## config.mk

```make
export PLATFORM = asap7
export DESIGN_NAME = burst_to_apb
export DESIGN_NICKNAME = d
export VERILOG_FILES = /design/src/rtl/bta_pkg.sv /design/src/rtl/bta_skid.sv /design/src/rtl/burst_to_apb.sv
export SDC_FILE = /design/constraint.sdc
export NUM_CORES = 1
export LEC_CHECK = 0
export BUFFER_PORTS_ARGS = -buffer_cell BUFx4_ASAP7_75t_R
export CAP_MARGIN = 30
export CORE_AREA = 0.5 0.5 16.3 16.5
export CORNER = TC
export CTS_BUF_LIST = BUFx4_ASAP7_75t_R BUFx8_ASAP7_75t_R BUFx16f_ASAP7_75t_R
export DETAILED_ROUTE_END_ITERATION = 12
export DIE_AREA = 0 0 16.8 17
export PLACE_DENSITY = 0.62
export REMOVE_ABC_BUFFERS = 1
export SLEW_MARGIN = 0
export SYNTH_ARGS = -nofsm -noshare
export SYNTH_HDL_FRONTEND = slang
export SYNTH_SLANG_ARGS = --single-unit
export TNS_END_PERCENT = 100
```

## constraint.sdc

```tcl
# times in ps, capacitances in fF
create_clock -name clk -period 750 [get_ports clk]
set_clock_uncertainty 20 [all_clocks]
set_input_delay 112.5 -clock clk [delete_from_list [all_inputs] [get_ports clk]]
set_output_delay 112.5 -clock clk [all_outputs]
set_load 2 [all_outputs]
```

## src/rtl/bta_pkg.sv

```systemverilog
`default_nettype none
// ============================================================================
// Module : bta_pkg
// Types, header field offsets and parameter defaults for burst_to_apb.
// Rev    : 1.0 - initial release
// ============================================================================
package bta_pkg;

    localparam int c_addr_w_dflt  = 16;
    localparam int c_data_w_dflt  = 32;
    localparam int c_tmo_cyc_dflt = 16;

    localparam int c_hdr_write_bit = 31;
    localparam int c_hdr_len_msb   = 23;
    localparam int c_hdr_len_lsb   = 16;

    typedef enum logic [2:0] {
        ST_IDLE   = 3'd0,
        ST_WDATA  = 3'd1,
        ST_SETUP  = 3'd2,
        ST_ACCESS = 3'd3,
        ST_DRAIN  = 3'd4
    } state_t;

endpackage
`default_nettype wire

```

## src/rtl/bta_skid.sv

```systemverilog
`default_nettype none
// ============================================================================
// Module : bta_skid
// Two-entry read-return skid buffer holding {last, data}.
// Rev    : 1.0 - initial release
// ============================================================================
module bta_skid #(
    parameter int DATA_W = 32
) (
    input  logic              clk,
    input  logic              rst,
    input  logic              i_push,
    input  logic [DATA_W-1:0] i_push_data,
    input  logic              i_push_last,
    output logic              o_full,
    output logic              o_empty,
    output logic              o_valid,
    output logic [DATA_W-1:0] o_data,
    output logic              o_last,
    input  logic              i_ready
);

    logic [DATA_W:0] r_mem [2];
    logic            r_wr_ptr;
    logic            r_rd_ptr;
    logic [1:0]      r_count;
    logic            w_pop;

    assign w_pop = (r_count != 2'd0) && i_ready;

    always_ff @(posedge clk or posedge rst) begin
        if (rst) begin
            r_mem[0] <= '0;
            r_mem[1] <= '0;
            r_wr_ptr <= 1'b0;
            r_rd_ptr <= 1'b0;
            r_count  <= 2'd0;
        end else begin
            if (i_push) begin
                r_mem[r_wr_ptr] <= {i_push_last, i_push_data};
                r_wr_ptr        <= ~r_wr_ptr;
            end
            if (w_pop) begin
                r_rd_ptr <= ~r_rd_ptr;
            end
            r_count <= r_count + 2'(i_push) - 2'(w_pop);
        end
    end

    assign o_full  = (r_count == 2'd2);
    assign o_empty = (r_count == 2'd0);
    assign o_valid = !o_empty;
    assign o_data  = r_mem[r_rd_ptr][DATA_W-1:0];
    assign o_last  = o_valid && r_mem[r_rd_ptr][DATA_W];

endmodule
`default_nettype wire

```

## src/rtl/burst_to_apb.sv

```systemverilog
`default_nettype none
// ============================================================================
// Module : burst_to_apb
// Header-led burst stream to APB master bridge with read-return stream.
// Option : BURST_TO_APB_TIMEOUT_EN enables the PREADY timeout counter.
// Rev    : 1.0 - initial release
// ============================================================================
module burst_to_apb
    import bta_pkg::*;
#(
    parameter int ADDR_W  = c_addr_w_dflt,
    parameter int DATA_W  = c_data_w_dflt,
    parameter int TMO_CYC = c_tmo_cyc_dflt
) (
    input  logic              clk,
    input  logic              rst,
    input  logic              burst_valid,
    input  logic [DATA_W-1:0] data_burst_in,
    input  logic              burst_last,
    output logic              burst_ready,
    output logic              db_valid,
    output logic [DATA_W-1:0] data_burst_out,
    output logic              db_last,
    input  logic              db_ready,
    output logic [ADDR_W-1:0] paddr,
    output logic              psel,
    output logic              penable,
    output logic              pwrite,
    output logic [DATA_W-1:0] pwdata,
    input  logic [DATA_W-1:0] prdata,
    input  logic              pready,
    input  logic              pslverr,
    output logic              err,
    input  logic              err_clr,
    output logic              idle
);

    state_t            r_state;
    state_t            w_state_nxt;
    logic [7:0]        r_cnt;
    logic [ADDR_W-1:0] r_addr;
    logic              r_pwrite;
    logic [DATA_W-1:0] r_pwdata;
    logic              r_err;
    logic              r_last_seen;

    logic              w_acc;
    logic              w_hdr_write;
    logic              w_hdr_err;
    logic              w_beat_final;
    logic              w_beat_err;
    logic              w_done;
    logic              w_tmo;
    logic              w_stall;
    logic              w_push;
    logic              w_err_set;
    logic [DATA_W-1:0] w_rdata;
    logic              w_skid_full;
    logic              w_skid_empty;

    assign w_acc        = burst_valid && burst_ready;
    assign w_hdr_write  = data_burst_in[c_hdr_write_bit];
    assign w_hdr_err    = w_hdr_write ? burst_last : !burst_last;
    assign w_beat_final = (r_cnt == 8'd0);
    assign w_beat_err   = (burst_last != w_beat_final);
    // A read may only start its SETUP when the return buffer can take its data.
    assign w_stall      = !r_pwrite && w_skid_full;
    assign w_push       = (r_state == ST_ACCESS) && w_done && !r_pwrite;

`ifdef BURST_TO_APB_TIMEOUT_EN
    localparam int c_tmo_w = $clog2(TMO_CYC + 1);
    logic [c_tmo_w-1:0] r_tmo;

    always_ff @(posedge clk or posedge rst) begin
        if (rst) begin
            r_tmo <= '0;
        end else if ((r_state == ST_ACCESS) && !w_done) begin
            r_tmo <= r_tmo + c_tmo_w'(1);
        end else begin
            r_tmo <= '0;
        end
    end

    assign w_tmo   = !pready && (r_tmo == c_tmo_w'(TMO_CYC - 1));
    assign w_done  = pready || w_tmo;
    assign w_rdata = pready ? prdata : '0;
`else
    assign w_tmo   = 1'b0;
    assign w_done  = pready;
    assign w_rdata = prdata;
`endif

    assign w_err_set = ((r_state == ST_IDLE)   && w_acc && w_hdr_err)
                    || ((r_state == ST_WDATA)  && w_acc && w_beat_err)
                    || ((r_state == ST_ACCESS) && pready && pslverr)
                    || ((r_state == ST_ACCESS) && w_tmo);

    always_ff @(posedge clk or posedge rst) begin
        if (rst) begin
            r_state <= ST_IDLE;
        end else begin
            r_state <= w_state_nxt;
        end
    end

    always_comb begin
        w_state_nxt = r_state;
        unique case (r_state)
            ST_IDLE: begin
                if (w_acc) begin
                    if (w_hdr_err)        w_state_nxt = ST_DRAIN;
                    else if (w_hdr_write) w_state_nxt = ST_WDATA;
                    else                  w_state_nxt = ST_SETUP;
                end
            end
            ST_WDATA: begin
                if (w_acc) w_state_nxt = w_beat_err ? ST_DRAIN : ST_SETUP;
            end
            ST_SETUP: begin
                if (!w_stall) w_state_nxt = ST_ACCESS;
            end
            ST_ACCESS: begin
                if (w_done) begin
                    if (w_beat_final)  w_state_nxt = ST_IDLE;
                    else if (r_pwrite) w_state_nxt = ST_WDATA;
                    else               w_state_nxt = ST_SETUP;
                end
            end
            ST_DRAIN: begin
                // The offending beat may itself have closed the burst.
                if (r_last_seen || (w_acc && burst_last)) w_state_nxt = ST_IDLE;
            end
            default: w_state_nxt = ST_IDLE;
        endcase
    end

    always_comb begin
        burst_ready = 1'b0;
        psel        = 1'b0;
        penable     = 1'b0;
        idle        = 1'b0;
        unique case (r_state)
            ST_IDLE:   begin burst_ready = !rst; idle = w_skid_empty; end
            ST_WDATA:  burst_ready = !rst;
            ST_SETUP:  psel = !w_stall;
            ST_ACCESS: begin psel = 1'b1; penable = 1'b1; end
            ST_DRAIN:  burst_ready = !rst && !r_last_seen;
            default:   burst_ready = 1'b0;
        endcase
    end

    always_ff @(posedge clk or posedge rst) begin
        if (rst) begin
            r_cnt       <= 8'd0;
            r_addr      <= '0;
            r_pwrite    <= 1'b0;
            r_pwdata    <= '0;
            r_last_seen <= 1'b0;
        end else begin
            unique case (r_state)
                ST_IDLE: begin
                    if (w_acc) begin
                        r_cnt       <= data_burst_in[c_hdr_len_msb:c_hdr_len_lsb];
                        r_addr      <= data_burst_in[ADDR_W-1:0];
                        r_pwrite    <= w_hdr_write;
                        r_last_seen <= burst_last;
                    end
                end
                ST_WDATA: begin
                    if (w_acc) begin
                        r_last_seen <= burst_last;
                        if (!w_beat_err) r_pwdata <= data_burst_in;
                    end
                end
                ST_ACCESS: begin
                    if (w_done) begin
                        r_addr <= r_addr + ADDR_W'(4);
                        if (!w_beat_final) r_cnt <= r_cnt - 8'd1;
                    end
                end
                default: ;
            endcase
        end
    end

    always_ff @(posedge clk or posedge rst) begin
        if (rst) begin
            r_err <= 1'b0;
        end else if (w_err_set) begin
            r_err <= 1'b1;
        end else if (err_clr) begin
            r_err <= 1'b0;
        end
    end

    assign paddr  = r_addr;
    assign pwrite = r_pwrite;
    assign pwdata = r_pwdata;
    assign err    = r_err;

    bta_skid #(
        .DATA_W (DATA_W)
    ) u_skid (
        .clk         (clk),
        .rst         (rst),
        .i_push      (w_push),
        .i_push_data (w_rdata),
        .i_push_last (w_beat_final),
        .o_full      (w_skid_full),
        .o_empty     (w_skid_empty),
        .o_valid     (db_valid),
        .o_data      (data_burst_out),
        .o_last      (db_last),
        .i_ready     (db_ready)
    );

endmodule
`default_nettype wire

```

==> Word level (Yosys, flattened, before mapping) <==
Cells that the tools add are included.
{ "op_classes": {"n_addsub": 4, "magnitude_cmp": 3, "eq_ne": 12, "n_mux": 31, "bitwise_logic": 5, "reduce_logical": 36} }
{ "ops": {"columns": ["op", "n"], "rows": [
  ["33-bit two-way mux", 4],
  ["66-bit bitwise mux", 1],
  ["33-bit demux with 1-bit select", 1],
  ["16-bit two-way mux", 2],
  ["16-bit one-hot mux with 2 select lines", 1],
  ["8-bit two-way mux", 3],
  ["3-bit two-way mux", 7],
  ["16-bit by 3-bit adder with 16-bit output (second input constant)", 1],
  ["8-bit one-hot mux with 2 select lines", 1],
  ["3-bit one-hot mux with 5 select lines", 1],
  ["1-bit logical AND", 14],
  ["2-bit inequality test (second input constant)", 6],
  ["8-bit logical NOT", 1],
  ["8-bit by 1-bit subtractor with 8-bit output (second input constant)", 1],
  ["3-bit by 2-bit == test with 1-bit output (second input constant)", 2],
  ["1-bit logical NOT", 6],
  ["2-bit two-way mux", 3],
  ["3-bit AND reduction", 2],
  ["2-bit nonzero test", 3],
  ["1-bit two-way mux", 5],
  ["5-bit AND reduction", 1],
  ["2-bit >= comparator (second input constant)", 2],
  ["1-bit inverter with 2-bit output", 2],
  ["1-bit one-hot mux with 2 select lines", 2],
  ["other kinds (14)", 19]
]} }
{ "totals": {"register_bits": 132, "in_bits": 72, "output_inout_bits": 88, "word_cells": 103} }

==> Logic depth before layout (Yosys ltp) <==
Gate-level depths: netlist of run 1.
{ "depth": {"depth_word": 9, "mapped_depth": 9, "depth_no_buf": 6} }

==> By module <==
A second synthesis of run 1 with hierarchy kept.
{ "hier_totals": {"hier_cells": 718, "hier_area_um2": 101.768} }
{ "by_module_without_submodules": {"columns": ["module", "instances", "cells_per_inst", "area_each_um2", "seq_area_each_um2"], "rows": [
  ["bta_skid", 1, 349, 51.380, 26.536],
  ["burst_to_apb", 1, 369, 50.388, 23.503]
]} }

==> Worst setup path after synthesis of run 1 <==
Ideal clock, no wire load.
{ "synth_path": {"kind": "in2out", "start": "input port rst", "end": "output port burst_ready", "arrival_ps": 608.1, "required_time_ps": 617.5, "slack_ps": 9.4, "stages": 2, "path_buffers": 0, "path_cell_list": "INVx1 > AND3x1"} }
{ "synth_between": {"elab_chain_cells": 3} }
{ "synth_rtl": {"columns": ["item", "line", "rtl"], "rows": [
  ["start: declaration", "burst_to_apb.sv:16", "input logic rst,"],
  ["1-bit logical NOT (no line) (*)", null, null],
  ["1-bit logical AND", "burst_to_apb.sv:147", "ST_DRAIN: burst_ready = !rst && !r_last_seen;"],
  ["1-bit one-hot mux with 2 select lines (*)", "burst_to_apb.sv:142", "unique case (r_state)"],
  ["end: declaration", "burst_to_apb.sv:20", "output logic burst_ready,"]
]} }
Mark *: on every way between the ends. The rest lies on a longest branch, timed or not.

==> Worst setup path in the final report of run 1 <==
{ "layout_path": {"start": "register r_state[0]", "end": "output port penable"} }
{ "layout_between": {"elab_chain_cells": 2} }
{ "layout_rtl": {"columns": ["item", "line", "rtl"], "rows": [
  ["start: declaration", "burst_to_apb.sv:38", "state_t r_state;"],
  ["start signal: assignment", "burst_to_apb.sv:102", "r_state <= w_state_nxt;"],
  ["3-bit by 2-bit == test with 1-bit output", "burst_to_apb.sv:142", null],
  ["1-bit two-way mux", "burst_to_apb.sv:142", null],
  ["end: declaration", "burst_to_apb.sv:27", "output logic penable,"]
]} }
No other way between the ends.

==> results of run 1 <==
stage by stage:
stage	hold slack (ps)	area [um^2]
after global placement	38.2	123
after detailed placement	37.4	123
after CTS	13.9	130
final	15.7	130
after floorplan	35.0	103
after global routing	12.0	130
layout make-up:
class	count	share of cell area
multi-input cells	433	0.330
repair buffers	163	0.130
well taps	118	0.0264
clock inverters	12	0.00749
tie cells	132	0.0443
clock buffers	20	0.0436
flip-flops and latches	132	0.384
inverters	99	0.0341
cells in the final DEF, fill, tap and decap left out, types with 7 or more instances in the layout:
cell / instances
DFFASRHQNx1: 132
AND3x1: 9
AOI21x1: 8
NAND2x1: 140
OR3x1: 10
AOI22x1: 8
OR4x1: 9
AND2x2: 12
BUFx4: 161
INVx1: 95
AO21x1: 28
BUFx16f: 16
TIEHIx1: 132
OAI22x1: 7
OA21x2: 147
OAI21x1: 9
where the power goes:
part | switching (mW) | total (mW) | internal, mW | leakage (nW)
Clock | 0.0994 | 0.268 | 0.169 | 10.0
Sequential | 0.0885 | 0.436 | 0.348 | 24.9
Combinational | 0.258 | 0.596 | 0.338 | 64.2
Total | 0.446 | 1.30 | 0.854 | 99.1
layer usage:
layer	global-route usage	up-vias	wire, um
M5	0.0204	0	53
M2	0.208	3949	811
M3	0.167	388	949
M1	-	2733	-
M7	0	-	0
M4	0.0301	80	186
M6	0	0	0
sequential cells by signal, indices dropped and copies added (netlist names):
name / cells
u_skid.r_rd_ptr: 1
u_skid.r_wr_ptr: 1
pwrite: 1
r_state: 3
u_skid.r_mem: 66
r_last_seen: 1
err: 1
paddr: 16
u_skid.r_count: 2
pwdata: 32
r_cnt: 8
cells by family after synthesis:
logic type      Yosys count  share of synthesized area
simple gates            204                      0.180
xor+xnor                  5                    0.00781
compound gates          224                      0.231
flops                   132                      0.487
buf+inv                 142                     0.0929
other cells               1                   0.000426
worst register-to-register path, stage by stage, from the launching register on:
cell and delay, ps:
DFFASRHQNx1 106, OR3x2 93, INVx2 104, AOI22x1 74, OA21x2 40, OAI22x1 14
cell usage after synthesis (6+ instances only):
master	n	area share
OR4x1	9	0.0089
AND2x2	12	0.010
NAND2x1	140	0.12
AO21x1	28	0.024
OR3x1	10	0.0085
BUFx3	11	0.0094
AND3x1	9	0.0077
INVx1	96	0.041
BUFx4f	6	0.0068
OAI22x1	7	0.0099
BUFx6f	6	0.0085
DFFASRHQNx1	132	0.49
AOI21x1	8	0.0091
BUFx12f	6	0.015
BUFx2	14	0.0099
OA211x2	6	0.0068
OAI21x1	9	0.010
OA21x2	147	0.15
AOI22x1	8	0.011
worst paths after layout:
path / slack, ps / to / cells past startpoint / startpoint
max: 146 / penable / 3 / r_state[0]$_DFFE_PP0P_
min: 16 / r_cnt[3]$_DFFE_PP0P_ / 3 / data_burst_in[19]
max reg2reg: 274 / r_cnt[3]$_DFFE_PP0P_ / 5 / r_state[0]$_DFFE_PP0P_
min reg2reg: 38 / paddr[15]$_DFFE_PP0P_ / 1 / paddr[15]$_DFFE_PP0P_
max in group asynchronous: 502 / u_skid.r_mem[23]$_DFFE_PP0P_ / 3 / rst
min in group asynchronous: 30 / r_last_seen$_DFFE_PP0P_ / 2 / rst
==> reports/results.ini, run 1 <==
[setup_path]
start_kind = flip-flop
cp_slowest_stage_delay_ps = 106
crit_type = reg -> out
crit_path_end_kind = output pin
required_ps = 618
path_max_fanout = 39
crit_arrival_ps = 471
crit_chain = OR3x2, INVx2, BUFx4
slowest_stage = DFFASRHQNx1
path_delay_family = buffers and inverters
cp_num_buf_inv = 2

[timing]
fin_crit_sh = 0.805
fin_tns_setup_ps = 0
slew_headroom = 0.384
period_needed_ps = 604
hold_violations = 0
max_freq_ghz = 1.66
slew_violations = 0
max_slew.worst_pin.slew_ps = 197
rsz0062_at_grt = no
setup_ws_ps = 146
setup_viol = 0

[layout]
utilization = 0.521
final-instance-count-excl-fill = 1109
nets = 1050
drive_above_1_share = 0.383
multi_input_area_um2 = 43.1
diodes = 0
regArea_um2 = 50.0
fillers = 1370
syn_to_final_growth_pct = 27.0

[route]
drtIter0Drc = 148
wl_per_cell_um = 1.80
via_count = 7150
drt_wl_total_mm = 2.00
vias_per_cell = 6.45
antenna_left = 0
drc = 0
dr.pass1.iters = 4

[logic_synthesis]
syn_avg_cell_area_um2 = 0.145
ys.flop_type = DFFASRHQNx1
ys_seq_area_frac = 0.487
ys_types = 36
syn_inst = 708
netlist_area_um2 = 103
synthArstFlopShare = 1.00
ys_ff_latch = 132
yosysWarnings = 1

[power_and_ir_drop]
power_leakage_nw = 99.1
ir_worst_vdd_v = 0.00461
finalPower_mw = 1.30
p_per_area_nw_per_um2 = 9970

[floorplanning]
start_util = 0.410
fp.dieW_um = 16.8
die_h_um = 17
num_io_pins = 160
std_cell_rows = 59
core-area_um2 = 250
die_area_um2 = 286

[placed_design]
gp_congestion = 0.537
place_ws_ps = 259
hpwl_mm = 1.35
io_buffer_count = 159
dp.cells = 1076

[status]
outcome = complete, no violations

[cts]
holdBufCountCts = 0
clock-sinks = 132
clockBufferDepth = 2
clkTransAtPathRegs_ps = 15
cts_setup_buffers = 0
cts_tree = built
htreeDepth = 4
clk_latency_ps = 106
root_buffer = BUFx4
numCtsBuffers = 17
post_cts_resized = 0

[run]
max_cap_viol_count = 0

[worst_hold_path]
hold_path_class = in -> reg

[global_routing]
grt_pass1_vias = 6598
grt_max_degree = 79
grt_usage = 0.0864
grt_pass1_wl_mm = 3.20
overflow = 0

(Power assumes the default switching activity.)
==> inputs of run 2 (changes only) <==
==> constraint.sdc (replaced) <==
# times in ps, capacitances in fF
create_clock -name clk -period 620 [get_ports clk]
set_clock_uncertainty 20 [all_clocks]
set_input_delay 93 -clock clk [delete_from_list [all_inputs] [get_ports clk]]
set_output_delay 93 -clock clk [all_outputs]
set_load 2 [all_outputs]
==> run 2 against run 1 <==
Against the previous run:
- largest cell class unchanged
- combinational power increased by 21%
- register-to-register slack worse by 96 ps
- first-iteration DRC count fell by 29%
- wire length is 1.9% higher
- sequential power increased by 21%
- non-clock buffer count increased by 68
- design area is 3.9% higher
- global-route usage up 0.25 points
==> reports/results.ini, run 2 (synthesis gave the netlist of run 1 again) <==
[cts]
htreeDepth = 4  ; unchanged
root_buffer = BUFx4  ; unchanged
cts_tree = built  ; unchanged
numCtsBuffers = 17  ; unchanged
clkTransAtPathRegs_ps = 14  ; was 15 ps
clk_latency_ps = 105  ; was 106 ps
clock-sinks = 132  ; unchanged
clockBufferDepth = 2  ; unchanged

[power_and_ir_drop]
finalPower_mw = 1.57  ; was 1.30 mW
p_sw_mw = 0.548  ; was 0.446 mW
p_clk_frac = 0.208  ; was 0.206
intPower_mw = 1.03  ; was 0.854 mW
p_per_area_nw_per_um2 = 11600  ; was 9970 nW/um^2
seqPwrFrac = 0.335  ; about the same
power_leakage_nw = 104  ; was 99.1 nW
ir_worst_vdd_v = 0.00355  ; was 0.00461 V
combPwrFrac = 0.456  ; was 0.458
switching_share = 0.348  ; was 0.343

[layout]
top_register = u_skid.r_mem  ; unchanged
utilization = 0.541  ; was 0.521
mostFrequentLayoutCell = BUFx4  ; unchanged
final_cell_mix = BUFx4 (160), OA21x2 (147), NAND2x1 (140)  ; was BUFx4 (161), OA21x2 (147), NAND2x1 (140)
syn_to_final_growth_pct = 32.0  ; was 27.0%
drive_above_1_share = 0.423  ; was 0.383
nets = 1118  ; was 1050
largest_reg_flops = 66  ; unchanged
diodes = 0  ; unchanged
final-instance-count-excl-fill = 1177  ; was 1109

[placed_design]
dp.cells = 1077  ; was 1076
gp_congestion = 0.532  ; was 0.537
io_buffer_count = 159  ; unchanged
hpwl_mm = 1.34  ; was 1.35 mm

[status]
outcome = complete, no violations  ; unchanged

[timing]
rsz0062_at_grt = no  ; unchanged
slew_headroom = 0.291  ; was 0.384
hold_violations = 0  ; unchanged
period_needed_ps = 547
slew_violations = 0  ; unchanged
setup_viol = 0  ; unchanged
max_slew.worst_pin.slew_ps = 227  ; was 197 ps
whs_ps = 11.4  ; was 15.7 ps
fin_crit_sh = 0.883
max_freq_ghz = 1.83

[route]
drt_wl_total_mm = 2.04  ; was 2.00 mm
antenna_left = 0  ; unchanged
dr.pass1.iters = 3  ; was 4
vias_per_cell = 6.26  ; was 6.45
wl_per_cell_um = 1.73  ; was 1.80 um
drtIter0Drc = 105  ; was 148
via_count = 7363  ; was 7150
drc = 0  ; unchanged

[floorplanning]
start_util = 0.410  ; unchanged
core-area_um2 = 250  ; unchanged
die_area_um2 = 286  ; unchanged
die_h_um = 17  ; unchanged
fp.dieW_um = 16.8  ; unchanged
std_cell_rows = 59  ; unchanged
num_io_pins = 160  ; unchanged

[global_routing]
grt_pass1_vias = 6782  ; was 6598
overflow = 0  ; unchanged
grt_pass1_wl_mm = 3.30  ; was 3.20 mm
grt_usage = 0.0889  ; was 0.0864
grt_max_degree = 69  ; was 79

[setup_path]
path_max_fanout = 25  ; was 39
crit_path_end_kind = output pin  ; unchanged
required_ps = 507  ; was 618 ps
start_kind = flip-flop  ; unchanged
crit_arrival_ps = 434  ; was 471 ps
crit_type = reg -> out  ; unchanged

[run]
max_cap_viol_count = 0  ; unchanged

[worst_hold_path]
hold_path_class = in -> async  ; was in -> reg

[run 2: final timing paths]
kind | start | to | cells after the start | slack (ps)
worst min register to register | paddr[15]$_DFFE_PP0P_ | paddr[15]$_DFFE_PP0P_ | 1 | 37
worst max-delay path | r_state[0]$_DFFE_PP0P_ | penable | 3 | 73
max in group asynchronous | rst | u_skid.r_mem[24]$_DFFE_PP0P_ | 5 | 386
worst max register to register | r_state[0]$_DFFE_PP0P_ | paddr[13]$_DFFE_PP0P_ | 6 | 178
min in group clk | data_burst_in[19] | r_cnt[3]$_DFFE_PP0P_ | 4 | 13
worst min-delay path | rst | r_last_seen$_DFFE_PP0P_ | 3 | 11
[run 2: cell type report]
| type | instances | area [um^2] |
|---|---|---|
| clock buffers | 18 | 5.41 |
| inverters | 99 | 4.45 |
| clock inverters | 14 | 1.47 |
| tie cells | 132 | 5.77 |
| fillers | 1389 | 115 |
| well taps | 118 | 3.44 |
| repair buffers | 231 | 21.9 |
| flip-flops and latches | 132 | 50.0 |
| multi-input cells | 433 | 43.1 |
[run 2: critical path, cell delays in order, from the launching register on]
cell,delay [ps]
DFFASRHQNx1,106
OR3x2,91
INVx2,73
BUFx4,49
[run 2: layer usage]
layer	part of all wire	routed length [um]	global-route usage	up-vias
M4	0.088	180	0.0299	89
M1	-	-	-	2869
M5	0.025	51	0.0216	0
M3	0.47	957	0.166	373
M6	0	0	0	0
M2	0.42	851	0.222	4032
M7	0	0	0	-
[run 2: per-stage QoR]
stage / setup WS [ps] / TNS (ps) / instance area (um^2)
3_3_place_gp: 190 / 0 / 123
6_report: 72.7 / 0 / 136
4_1_cts: 75.6 / 0 / 135
2_1_floorplan: -90.9 / -514 / 103
5_1_grt: 58.6 / 0 / 136
3_5_place_dp: 190 / 0 / 123
[run 2: power by group through the flow]
stage	clock [mW]	combinational, mW	sequential, mW
finish	0.328	0.719	0.528
global placement	0	0.712	0.533
detailed placement	0	0.714	0.533
floorplan	0	0.494	0.541
CTS	0.332	0.723	0.528
global route	0.342	0.755	0.537
[run 2: timing repair]
item	CTS	global route
endpoints found under the hold margin	108	1
hold buffers	66	1
resized for setup	0	0
setup buffers	0	0
==> inputs of run 3 (changes only) <==
--- a/config.mk
+++ b/config.mk
@@ -7,15 +7,17 @@
 export LEC_CHECK = 0
 export BUFFER_PORTS_ARGS = -buffer_cell BUFx4_ASAP7_75t_R
 export CAP_MARGIN = 30
-export CORE_AREA = 0.5 0.5 16.3 16.5
+export CORE_AREA = 0.5 0.5 16.2 16.4
 export CORNER = TC
 export CTS_BUF_LIST = BUFx4_ASAP7_75t_R BUFx8_ASAP7_75t_R BUFx16f_ASAP7_75t_R
 export DETAILED_ROUTE_END_ITERATION = 12
-export DIE_AREA = 0 0 16.8 17
+export DIE_AREA = 0 0 16.7 16.9
 export PLACE_DENSITY = 0.62
 export REMOVE_ABC_BUFFERS = 1
 export SLEW_MARGIN = 0
 export SYNTH_ARGS = -nofsm -noshare
 export SYNTH_HDL_FRONTEND = slang
+export SYNTH_HIERARCHICAL = 1
+export SYNTH_MINIMUM_KEEP_SIZE = 0
 export SYNTH_SLANG_ARGS = --single-unit
 export TNS_END_PERCENT = 100
==> run 3 against run 2 <==
Against the previous run:
- die area fell by 1.2%
- sequential power up 0.8%
- sequential share of layout area grew 0.071 points
- wire length increased by 2.7%
- global-route usage increased by 0.25 points
- count of clock-buffer cells in the layout grew 2
- first-iteration DRC count down 18%
- largest cell class unchanged
- design area down 0.19%
- critical path depth up 2
- combinational power shrank 6.1%
- highest routed layer unchanged
- total power down 2.5%
- fmax increased by 10%
==> reports/results.ini, run 3 <==
[status]
outcome = complete, no violations  ; unchanged

[layout]
diodes = 0  ; unchanged
regArea_um2 = 50.0  ; unchanged
syn_to_final_growth_pct = 32.9  ; was 32.0%
multi_input_area_um2 = 42.8  ; was 43.1 um^2
mostFrequentLayoutCell = BUFx4  ; unchanged
final-instance-count-excl-fill = 1183  ; was 1177
fillers = 1363  ; was 1389
top_register = u_skid/r_mem  ; was u_skid.r_mem
drive_above_1_share = 0.420  ; was 0.423
final_cell_mix = BUFx4 (160), OA21x2 (145), DFFASRHQNx1 (132), TIEHIx1 (132), NAND2x1 (108)  ; was BUFx4 (160), OA21x2 (147), NAND2x1 (140)
nets = 1126  ; was 1118
largest_reg_flops = 66  ; unchanged

[logic_synthesis]
yosysWarnings = 33  ; was 1
synth_comb_area_leader = compound AO/OA/AOI/OAI gates  ; unchanged
yosys.area_share.xor_xnor = 0.00473  ; was 0.00781
syn_inst = 718  ; was 708
synthArstFlopShare = 1.00  ; unchanged
synth_top_cell_by_area = DFFASRHQNx1  ; unchanged
synth_most_common_cell = OA21x2  ; unchanged
synth.top_cell.area_share = 0.492  ; was 0.487
ys_types = 34  ; was 36
netlist_area_um2 = 102  ; was 103 um^2
ys.flop_type = DFFASRHQNx1  ; unchanged
synth_compound_area_frac = 0.235  ; was 0.231
synth-simple-area-share = 0.181  ; was 0.180
synth_common_cells = OA21x2 (145), DFFASRHQNx1 (132), NAND2x1 (108), INVx1 (105), OR3x1 (48)  ; was OA21x2 (147), NAND2x1 (140), DFFASRHQNx1 (132), INVx1 (96), AO21x1 (28)
ys_top_cells_by_area = DFFASRHQNx1 (49%), OA21x2 (15%), NAND2x1 (9.3%)  ; was DFFASRHQNx1 (49%), OA21x2 (15%), NAND2x1 (12%)
synth_fa_ha_area_frac = 0  ; unchanged
syn_avg_cell_area_um2 = 0.142  ; was 0.145 um^2
ys_ff_latch = 132  ; unchanged
ys_seq_area_frac = 0.492  ; was 0.487

[cts]
holdBufCountCts = 63  ; was 66
clockBufferDepth = 2  ; unchanged
numCtsBuffers = 17  ; unchanged
post_cts_resized = 0  ; unchanged
cts_setup_buffers = 0  ; unchanged
htreeDepth = 4  ; unchanged
clock-sinks = 132  ; unchanged
clkTransAtPathRegs_ps = 14  ; about the same
clk_latency_ps = 105  ; about the same
root_buffer = BUFx4  ; unchanged
cts_tree = built  ; unchanged

[timing]
fin_tns_setup_ps = 0  ; unchanged
setup_viol = 0  ; unchanged
period_needed_ps = 497  ; was 547 ps
hold_violations = 0  ; unchanged
fin_crit_sh = 0.801  ; was 0.883
max_slew.worst_pin.slew_ps = 208  ; was 227 ps
slew_violations = 0  ; unchanged
max_freq_ghz = 2.01  ; was 1.83 GHz
rsz0062_at_grt = no  ; unchanged
whs_ps = 5.52  ; was 11.4 ps
slew_headroom = 0.349  ; was 0.291

[route]
wl_m4_um = 194  ; was 180 um
highest_layer = M5  ; unchanged
drt_wl_total_mm = 2.10  ; was 2.04 mm
via_count = 7611  ; was 7363
wl_per_cell_um = 1.77  ; was 1.73 um
drc = 0  ; unchanged
drtIter0Drc = 86  ; was 105
vias_per_cell = 6.43  ; was 6.26
route.m3.wl_um = 974  ; was 957 um
dr.pass1.iters = 3  ; unchanged
antenna_left = 0  ; unchanged
wl_m2_um = 877  ; was 851 um

[setup_path]
crit_arrival_ps = 384  ; was 434 ps
path_depth = 5  ; was 3
rr_worst_depth = 7  ; was 6
path_common_cell = INVx1
path_delay_family = buffers and inverters  ; unchanged
start_kind = flip-flop  ; unchanged
crit_chain = INVx1, OR3x1, BUFx3, INVx1, BUFx4  ; was OR3x2, INVx2, BUFx4
required_ps = 507  ; about the same
reg2reg_setup_slack_ps = 156  ; was 178 ps
path_max_fanout = 24  ; was 25
cp_num_buf_inv = 4  ; was 2
timing.critical_path.to = penable  ; unchanged
r2r-end = u_skid/r_mem[55]$_DFFE_PP0P_  ; was paddr[13]$_DFFE_PP0P_
timing.rr.start = r_state[2]$_DFFE_PP0P_  ; was r_state[0]$_DFFE_PP0P_
slowest_stage = DFFASRHQNx1  ; unchanged
cp_slowest_stage_delay_ps = 86  ; was 106 ps
crit_path_end_kind = output pin  ; unchanged
timing.critical_path.from = r_state[2]$_DFFE_PP0P_  ; was r_state[0]$_DFFE_PP0P_
crit_type = reg -> out  ; unchanged

[power_and_ir_drop]
ir_worst_vdd_v = 0.00367  ; was 0.00355 V
p_per_area_nw_per_um2 = 11300  ; was 11600 nW/um^2
power_leakage_nw = 104  ; about the same
finalPower_mw = 1.53  ; was 1.57 mW

[global_routing]
grt_pass1_vias = 6835  ; was 6782
grt_max_degree = 62  ; was 69
grt_pass1_wl_mm = 3.37  ; was 3.30 mm
grt_usage = 0.0913  ; was 0.0889
overflow = 0  ; unchanged

[floorplanning]
die_area_um2 = 282  ; was 286 um^2
std_cell_rows = 58  ; was 59
num_io_pins = 160  ; unchanged
die_h_um = 16.9  ; was 17 um
core-area_um2 = 245  ; was 250 um^2
fp.dieW_um = 16.7  ; was 16.8 um
start_util = 0.415  ; was 0.410

[placed_design]
dp.cells = 1086  ; was 1077
io_buffer_count = 159  ; unchanged
gp_congestion = 0.539  ; was 0.532
hpwl_mm = 1.44  ; was 1.34 mm

[worst_hold_path]
hold_path_class = in -> reg  ; was in -> async
min_from = burst_last

[run]
max_cap_viol_count = 0  ; unchanged

[run 3: worst reg2reg max path, stage delays in order, from the launching register on]
cell and delay, ps:
DFFASRHQNx1 86, INVx1 40, OR4x1 61, NOR2x1 43, NAND2x2 68, BUFx6f 73
NAND2x1 26, OA21x2 24
[run 3: cell type report]
cell class	instances	area share
clock inverters	12	0.00711
repair buffers	233	0.162
inverters	106	0.0347
tie cells	132	0.0427
well taps	116	0.0250
clock buffers	20	0.0426
multi-input cells	432	0.316
flip-flops and latches	132	0.370
[run 3: through the flow]
stage	worst slack, ps	instance area (um^2)	utilization
detailed placement	170	124	0.505
floorplan	105	103	-
CTS	122	135	0.551
finish	123	135	0.552
global route	108	135	0.552
global placement	176	124	0.505
[run 3: per-layer routing]
| layer | vias up | global-route usage |
|---|---|---|
| M1 | 2914 | - |
| M2 | 4165 | 0.227 |
| M3 | 443 | 0.171 |
| M4 | 89 | 0.0326 |
| M5 | 0 | 0.0211 |
| M6 | 0 | 0 |
| M7 | - | 0 |
[run 3: worst min path at each step]
stage                              endpoint  depth (start not counted)
2_1_floorplan          r_cnt[3]$_DFFE_PP0P_                          1
3_3_place_gp           r_cnt[3]$_DFFE_PP0P_                          1
3_5_place_dp           r_cnt[3]$_DFFE_PP0P_                          1
4_1_cts        u_skid/r_mem[50]$_DFFE_PP0P_                          2
5_1_grt              pwdata[31]$_DFFE_PP0P_                          2
6_report            r_last_seen$_DFFE_PP0P_                          2
[run 3: power breakdown]
group / internal, mW / switching, mW
registers: 0.436 / 0.0964
logic: 0.380 / 0.294
clock network: 0.206 / 0.121
total: 1.02 / 0.512
[run 3: cell families (layout without fill, tap and decap cells)]
logic type,Yosys count,after routing
other,2,132
XOR/XNOR,3,3
flip-flops,132,132
AO/OA/AOI/OAI,224,224
AND/OR/NAND/NOR,205,205
buffers and inverters,152,371
